File: config.mk
export PLATFORM = ihp-sg13g2
export DESIGN_NAME = data_path_more_flat
export DESIGN_NICKNAME = d
export VERILOG_FILES = /design/src/rtl/data_path_more_if.sv /design/src/rtl/data_path_more.sv /design/src/flat_wrapper.sv
export SDC_FILE = /design/constraint.sdc
export NUM_CORES = 2
export LEC_CHECK = 0
export ABC_AREA = 1
export BUFFER_PORTS_ARGS = -buffer_cell sg13g2_buf_2
export CAP_MARGIN = 20
export CORE_AREA = 18 18 543 546
export CTS_CLUSTER_SIZE = 6
export DETAILED_ROUTE_END_ITERATION = 7
export DIE_AREA = 0 0 561 564
export PLACE_DENSITY_LB_ADDON = 0.05
export SETUP_SLACK_MARGIN = 0.05
export SKIP_CTS_REPAIR_TIMING = 1
export SYNTH_ARGS = -nofsm -noshare
export SYNTH_HDL_FRONTEND = slang
export SYNTH_SLANG_ARGS = --single-unit
File: constraint.sdc
create_clock -name clk -period 4.7 [get_ports clk]
set_input_delay 0.47 -clock clk [delete_from_list [all_inputs] [get_ports clk]]
set_output_delay 0.47 -clock clk [all_outputs]
set_load 0.01 [all_outputs]
File: src/rtl/data_path_more_if.sv
// Bus between the datapath and its surroundings: instruction field and control
// inputs from the control unit / memories, datapath results back out.
interface data_path_more_if;
  logic [25:0] inst_field;
  logic        Jal;
  logic        RegDst;
  logic [31:0] Data_in;
  logic [1:0]  DatatoReg;
  logic [2:0]  ALU_Control;
  logic [1:0]  Branch;
  logic        ALUSrc_B;
  logic        RegWrite;
  logic [31:0] PC_out;
  logic [31:0] pc_4;
  logic [31:0] ALU_out;
  logic [31:0] Data_out;
  logic        zero;
  logic        overflow;

  modport master (
    output inst_field, Jal, RegDst, Data_in, DatatoReg, ALU_Control, Branch,
           ALUSrc_B, RegWrite,
    input  PC_out, pc_4, ALU_out, Data_out, zero, overflow
  );

  modport slave (
    input  inst_field, Jal, RegDst, Data_in, DatatoReg, ALU_Control, Branch,
           ALUSrc_B, RegWrite,
    output PC_out, pc_4, ALU_out, Data_out, zero, overflow
  );
endinterface

File: src/rtl/data_path_more.sv
// Single-cycle MIPS-style datapath: PC, 32x32 register file, ALU, immediate
// extension, write-back and next-PC selection. One instruction per clock.
module data_path_more (
  input  logic            clk,
  input  logic            rst,
  data_path_more_if.slave bus
);
  typedef enum logic [2:0] {
    ALU_AND = 3'b000,
    ALU_OR  = 3'b001,
    ALU_ADD = 3'b010,
    ALU_XOR = 3'b011,
    ALU_NOR = 3'b100,
    ALU_SRL = 3'b101,
    ALU_SUB = 3'b110,
    ALU_SLT = 3'b111
  } alu_op_e;

  logic [31:0] pc_q, pc_d;
  logic [31:0] rf_q [32];

  logic [4:0]  rs, rt, rd, waddr;
  logic [15:0] imm;
  logic [31:0] imm_ext, rdata_a, rdata_b, alu_b, alu_res, wdata, pc_4;
  logic        alu_ovf;
  alu_op_e     alu_op;

  assign rs      = bus.inst_field[25:21];
  assign rt      = bus.inst_field[20:16];
  assign rd      = bus.inst_field[15:11];
  assign imm     = bus.inst_field[15:0];
  assign imm_ext = {{16{imm[15]}}, imm};
  assign alu_op  = alu_op_e'(bus.ALU_Control);
  assign pc_4    = pc_q + 32'd4;

  // r0 is never written, but the explicit guard keeps it zero by construction.
  assign rdata_a = (rs == 5'd0) ? 32'd0 : rf_q[rs];
  assign rdata_b = (rt == 5'd0) ? 32'd0 : rf_q[rt];
  assign alu_b   = bus.ALUSrc_B ? imm_ext : rdata_b;
  assign waddr   = bus.Jal ? 5'd31 : (bus.RegDst ? rd : rt);

  // NOTE: every always_comb output gets a default first so no path can infer a latch.
  always_comb begin
    alu_res = 32'd0;
    alu_ovf = 1'b0;
    unique case (alu_op)
      ALU_AND: alu_res = rdata_a & alu_b;
      ALU_OR:  alu_res = rdata_a | alu_b;
      ALU_XOR: alu_res = rdata_a ^ alu_b;
      ALU_NOR: alu_res = ~(rdata_a | alu_b);
      ALU_SRL: alu_res = alu_b >> rdata_a[4:0];
      ALU_SLT: alu_res = {31'd0, rdata_a < alu_b};
      ALU_ADD: begin
        alu_res = rdata_a + alu_b;
        alu_ovf = (rdata_a[31] == alu_b[31]) && (alu_res[31] != rdata_a[31]);
      end
      ALU_SUB: begin
        alu_res = rdata_a - alu_b;
        alu_ovf = (rdata_a[31] != alu_b[31]) && (alu_res[31] != rdata_a[31]);
      end
    endcase
  end

  always_comb begin
    wdata = alu_res;
    unique case (bus.DatatoReg)
      2'b00: wdata = alu_res;
      2'b01: wdata = bus.Data_in;
      2'b10: wdata = {imm, 16'h0000};
      2'b11: wdata = pc_4;
    endcase
  end

  always_comb begin
    pc_d = pc_4;
    unique case (bus.Branch)
      2'b00: pc_d = pc_4;
      2'b01: pc_d = (alu_res == 32'd0) ? pc_4 + {imm_ext[29:0], 2'b00} : pc_4;
      2'b10: pc_d = {pc_4[31:28], bus.inst_field, 2'b00};
      2'b11: pc_d = rdata_a;
    endcase
  end

  // NOTE: sequential state uses non-blocking assignments so every register
  // samples pre-edge values; JR/JAL and same-cycle reads depend on that.
  always_ff @(posedge clk) begin
    if (rst) begin
      pc_q <= 32'd0;
      // NOTE: the register file is cleared on reset because software relies on
      // all registers starting at zero; this forces flops rather than a RAM macro.
      for (int i = 0; i < 32; i++) rf_q[i] <= 32'd0;
    end else begin
      pc_q <= pc_d;
      if (bus.RegWrite && (waddr != 5'd0)) rf_q[waddr] <= wdata;
    end
  end

  assign bus.PC_out   = pc_q;
  assign bus.pc_4     = pc_4;
  assign bus.ALU_out  = alu_res;
  assign bus.Data_out = rdata_b;
  assign bus.zero     = (alu_res == 32'd0);
  assign bus.overflow = alu_ovf;
endmodule

File: src/flat_wrapper.sv
// flat-port wrapper written by rule: the top's interface ports become plain ports
module data_path_more_flat 
  (clk, rst, bus_inst_field, bus_Jal, bus_RegDst, bus_Data_in, bus_DatatoReg, bus_ALU_Control, bus_Branch, bus_ALUSrc_B, bus_RegWrite, bus_PC_out, bus_pc_4, bus_ALU_out, bus_Data_out, bus_zero, bus_overflow);
  data_path_more_if bus_i ();
  input  logic clk;
  input  logic rst;
  input wire logic [$bits(bus_i.inst_field)-1:0] bus_inst_field;
  input wire logic [$bits(bus_i.Jal)-1:0] bus_Jal;
  input wire logic [$bits(bus_i.RegDst)-1:0] bus_RegDst;
  input wire logic [$bits(bus_i.Data_in)-1:0] bus_Data_in;
  input wire logic [$bits(bus_i.DatatoReg)-1:0] bus_DatatoReg;
  input wire logic [$bits(bus_i.ALU_Control)-1:0] bus_ALU_Control;
  input wire logic [$bits(bus_i.Branch)-1:0] bus_Branch;
  input wire logic [$bits(bus_i.ALUSrc_B)-1:0] bus_ALUSrc_B;
  input wire logic [$bits(bus_i.RegWrite)-1:0] bus_RegWrite;
  output wire logic [$bits(bus_i.PC_out)-1:0] bus_PC_out;
  output wire logic [$bits(bus_i.pc_4)-1:0] bus_pc_4;
  output wire logic [$bits(bus_i.ALU_out)-1:0] bus_ALU_out;
  output wire logic [$bits(bus_i.Data_out)-1:0] bus_Data_out;
  output wire logic [$bits(bus_i.zero)-1:0] bus_zero;
  output wire logic [$bits(bus_i.overflow)-1:0] bus_overflow;
  assign bus_i.inst_field = bus_inst_field;
  assign bus_i.Jal = bus_Jal;
  assign bus_i.RegDst = bus_RegDst;
  assign bus_i.Data_in = bus_Data_in;
  assign bus_i.DatatoReg = bus_DatatoReg;
  assign bus_i.ALU_Control = bus_ALU_Control;
  assign bus_i.Branch = bus_Branch;
  assign bus_i.ALUSrc_B = bus_ALUSrc_B;
  assign bus_i.RegWrite = bus_RegWrite;
  assign bus_PC_out = bus_i.PC_out;
  assign bus_pc_4 = bus_i.pc_4;
  assign bus_ALU_out = bus_i.ALU_out;
  assign bus_Data_out = bus_i.Data_out;
  assign bus_zero = bus_i.zero;
  assign bus_overflow = bus_i.overflow;
  data_path_more u_core (.clk(clk), .rst(rst), .bus(bus_i));
endmodule
# Yosys cells after proc, flatten, opt, wreduce, memory -nomap -nowiden
# Memory sizes are Yosys's and may differ from the RTL's.
# Index checks and enable logic that the tools add are counted.
# totals
ff_bits	32
in_bits	71
word_cells	58
ramBits	1024
output_inout_bits	130
n_memories	1
# mem_list
name	depth	width	read_ports	rd_ports_with_merged_regs	write_ports	line	rtl
u_core.rf_q	32	32	2	0	32	data_path_more.sv:20	logic [31:0] rf_q [32];
# op_classes
n_addsub	4
n_mux	18
n_lt_le_gt_ge	1
n_reduce_logical	11
eq_ne	17
shift	1
bitwise_logic	4
# ops
op	n
$pmux 32 s4	2
$pmux 32 s8	1
$mux 32	5
$add 32x32->32	2
$add 32x3->32 const B	1
$and 32x32->32	1
$logic_not 32->1	1
$lt 32x32->1	1
$not 32->32	1
$or 32x32->32	1
$reduce_or 32->1	1
$shr 32x5->32	1
$sub 32x32->32	1
$xor 32x32->32	1
$mux 5	3
$eq 3x3->1 const B	4
$logic_not 5->1	2
$eq 2x2->1 const B	4
$eq 3x2->1 const B	2
$mux 1	6
$reduce_bool 5->1	1
$eq 2x1->1 const B	2
$logic_not 2->1	2
$eq 3x1->1 const B	1
other kinds (5)	9

# Longest topological paths before layout
# depth
word_depth	9
mapped_depth	60
mapped_depth_nobuf	54

# Least setup slack after synthesis
# Ideal clock, no wire load.
# synth_path
kind	input to output
start	input port bus_inst_field[18]
end	output port bus_zero
required_time_ns	4.230
path_buffers	16
path_stages	52
t_arrival_ns	4.157
setup_slack_ns	0.073
path_cell_list	buf_8 > buf_16 > buf_16 > buf_16 > buf_16 > buf_16 > buf_16 > buf_16 > buf_16 > buf_8 > buf_8 > buf_16 > buf_16 > buf_16 > o21ai_1 > nand3_1 > nand3_1 > a21oi_1 > [16 not listed] > nor2_1 > nand2b_1 > nor2_1 > nand3_1 > nor2_2 > nand2_1 > nor2_1 > nand2_1 > nor2_1 > nand2_1 > nor2_2 > nand2_2 > nor2_2 > nand2_1 > nor3_2 > nand2_2 > buf_16 > inv_8
# synth_between
word_cells_on_any_way	14
classes_between	add/sub (2); order compare (1); shift (1); mux (3); bitwise (4); reduce/logical (2); memory (1)
# synth_rtl
item	line	rtl
from (decl)	flat_wrapper.sv:7	input wire logic [$bits(bus_i.inst_field)-1:0] bus_inst_field;
$mem_v2 32x32 or $logic_not 5->1 (tied branches)	n/a	
$mux 32 *	data_path_more.sv:38	assign rdata_b = (rt == 5'd0) ? 32'd0 : rf_q[rt];
via bus_Data_out[24]	flat_wrapper.sv:19	output wire logic [$bits(bus_i.Data_out)-1:0] bus_Data_out;
$mux 32 *	data_path_more.sv:39	assign alu_b = bus.ALUSrc_B ? imm_ext : rdata_b;
$shr 32x5->32 *	data_path_more.sv:51	ALU_SRL: alu_res = alu_b >> rdata_a[4:0];
$pmux 32 s8 *	data_path_more.sv:46	unique case (alu_op)
via bus_ALU_out[2]	flat_wrapper.sv:18	output wire logic [$bits(bus_i.ALU_out)-1:0] bus_ALU_out;
$logic_not 32->1 *	data_path_more.sv:102	assign bus.zero = (alu_res == 32'd0);
to (decl)	flat_wrapper.sv:20	output wire logic [$bits(bus_i.zero)-1:0] bus_zero;
# The timed path passes the listed nets; every way through them passes the cells marked *.

# Final worst setup path
# layout_path
start	input port bus_inst_field[23]
end	output port bus_zero
# layout_between
elab_chain_cells	6
word_cells_on_any_way	13
classes_between	add/sub (2); order compare (1); shift (1); mux (2); bitwise (4); reduce/logical (2); memory (1)
# layout_lines
item	line	rtl
$mem_v2 32x32 or $logic_not 5->1 (tied branches)	n/a	
$mux 32 *	data_path_more.sv:37	assign rdata_a = (rs == 5'd0) ? 32'd0 : rf_q[rs];
parallel branches: the longest is 2 deep, another holds $sub 32x32->32	n/a	
$pmux 32 s8 *	data_path_more.sv:46	
$logic_not 32->1 *	data_path_more.sv:102	
# Every way passes the cells marked *.

==> results.md <==
- Outcome: complete, but fails checks
- Failing checks: max-fanout violations, negative setup slack
- Share of cells above drive strength 1: 13.63%
- Commonest non-fill, non-tap cell in the layout: o21ai_1
- P_sw: a little over 0.006 W
- Nets: 12,520
- TritonCTS buffer count: 220
- Slowest-stage cell, CP: nand4_1
- DR iter-0 viols: between 7,000 and 8,000
- Highest clock rate: about 200 MHz
- Sequential fraction of the synthesis area: a little under two fifths
- Netlist cell types: 41
- Max_cap viols: 0
- Worst path required time: between 4 and 5 ns
- Rel. slew slack: 40.61%
- DR pass1 iterations: 8
- Global-route wire length before repair: ~660 mm
- ANT nets after route: 0
- Die Area: 0.3164 mm2
- Worst-Margin Slew: 1.489 ns
- Worst slack at placement: -0.7413 ns
- Tapcell count: 0
- CTS tree: done
- Site row count: approximately 140
- Internal cell power: about 0.021 W
- Part of the power in the clock network: between 30% and 40%
- Switching share of power: between 20 and 25%
- Commonest non-fill, non-tap cells in the layout: 1,886 x o21ai_1, 1,741 x nand2_1, 1,384 x buf_1
- Minimum clock period: 5.121 ns
- Hold Vio Cnt, Final: 0
- Area Growth Syn to Fin: 20.97%
- Area of the multi-input gates: just under 0.06 mm2
- Starting Density: between 40% and 50%
- Setup CP Type: in -> out
- Global route overflow: 0
- Fillers: 15,810
- Worst setup EP type: output pin
- RSZ-0062 raised after global routing: true
- FF-to-FF Start: u_core.rf_q[17][2]
- P per Cell Area: about 170 mW/mm2
- Critical path launch point type: primary input
- Most common cell type on the critical path: nand2_2
- IO Pins: 201
- Max-fanout violation count: 3
- Synth Register Bits: between 1,000 and 1,500
- Post-route setup TNS: -5.999 ns
- GRT Util Overall: between 10% and 20%
- Cell count after synthesis: 9,790
- Worst-Skew Late Latency: 0.45 ns
- Mean cell area of the mapped netlist: about 13 um2
- Setup WS post-layout: -0.4207 ns
- H-tree Lvls: 5
- Worst min-delay path category: reg -> reg
- DRC viols: 0
- Clock transition at the registers of the reported paths: roughly 0.020 ns
- Final setup viols: 48
- Power Total: 0.02662 W
- Final Skew: ~0.024 ns
- Final period utilization: 109.0%
- HPWL Detailed: about 380 mm
- Slowest stage delay, CP: between 0.2 and 0.25 ns
- Max Fanout on Critical Path: 7
- Vias: ~80,000
- Synth Cell Area: about 0.13 mm2
- Initial antenna violation count: 4
- Routed WL: slightly below 500 mm
- Core area: 0.2757 mm2
- PortBufs: 200
- Root buf cell: buf_16
- Seq pwr share: 44.9%
- Combinational group share of total power: 15.6%
- Pleak: between 8000 and 9000 nW
- Die Wd: roughly 560 um
- Gpl congestion: between 0.5 and 0.6
- Hold Path Origin: u_core.rf_q[31][18]
- Final Max Slew Viols: 0
- Number of global-route vias before repair: 74,730
- Ys flop type: dfrbpq_1
- Largest net degree at the start of global routing: 17
- Register area: between 0.05 and 0.06 mm2
- DR vias/cell: around 6.5
- CP startpoint: bus_inst_field[23]
- WHS: 0.3063 ns
- Peak supply drop: 7.327 mV
- Clock buffer depth: 4
- Die height: between 500 and 600 um
- Yosys warns: 1
- Wire length per cell: about 40 um
- Critical path arrival: 4.65 ns
- Sink Count: between 1,000 and 1,500
[per-stage QoR]
step                      std cells  utilization, %  instance area [um2]
after floorplan               10810               -               139000
after global placement        12120           52.91               145900
after detailed placement      12120           52.92               145900
after CTS                     12350           56.73               156400
after global routing          12460           57.75               159200
final                         12460           57.75               159200
[power by group through the flow]
stage | clock network [W] | registers, W | logic (W)
after floorplan | 0 | 0.0120 | 0.00223
after CTS | 0.0104 | 0.0119 | 0.00385
after global placement | 0 | 0.0120 | 0.00383
after global routing | 0.0108 | 0.0119 | 0.00442
final | 0.0105 | 0.0119 | 0.00416
after detailed placement | 0 | 0.0120 | 0.00384
[cells by family after synthesis]
kind of cell           share of synthesized area, %
AO/OA/AOI/OAI                                 23.29
XOR/XNOR                                     0.7060
buffers and inverters                         18.05
flip-flops                                    38.12
multiplexers                                0.02758
other                                      0.005515
AND/OR/NAND/NOR                               19.80
[Yosys cell counts (all sizes together), types with 30 or more instances]
| cell type | instances | area [um2] |
|---|---|---|
| dfrbpq | 1024 | 50160 |
| a22oi | 198 | 2148 |
| nor2 | 389 | 2921 |
| nand3 | 657 | 5960 |
| nor2b | 33 | 321.1 |
| a221oi | 124 | 1800 |
| a21o | 58 | 736.6 |
| nor3 | 41 | 408.2 |
| and2 | 35 | 317.5 |
| buf | 981 | 16450 |
| nand2b | 42 | 419.1 |
| a21oi | 934 | 8849 |
| nand2 | 1947 | 14630 |
| o21ai | 1886 | 17110 |
| inv | 1281 | 7288 |
| xnor2 | 47 | 682.2 |
| nand4 | 30 | 326.6 |
[routing by layer]
metal / routed length (um) / global-route usage [%]
Metal2: 203700 / 40.84
Metal3: 227600 / 32.97
Metal4: 52550 / 3.180
Metal5: 4760 / 0.3863
[critical path: cells and delay by family]
family          cells  cell delay (ns)
simple gates       41             3.09
compound gates      1             0.09
buf+inv            14             0.99
[final cells by class]
class | count | share of cell area (%)
Clock buffer | 231 | 6.582
Clock inverter | 1 | 0.004559
Tie cell | 1024 | 4.668
Multi-Input combinational cell | 6502 | 36.53
Timing Repair Buffer | 2392 | 16.06
Sequential cell | 1024 | 31.51
Antenna cell | 4 | 0.01368
Inverter | 1281 | 4.628
[path summary, 6_finish.rpt]
| check | to | slack [ns] | cells past startpoint |
|---|---|---|---|
| worst max-delay path | bus_zero | -0.42 | 56 |
| worst min-delay path | u_core.rf_q[31][18] | 0.31 | 2 |
| worst max register to register | u_core.bus.PC_out[25] | -0.04 | 55 |
| worst min register to register | u_core.rf_q[31][18] | 0.31 | 2 |
[sequential cells by signal, indices dropped and copies added, names as in the netlist]
name / flops
u_core.rf_q: 992
u_core.bus.PC_out: 32
Note: power is estimated with default switching activity, not from simulation.
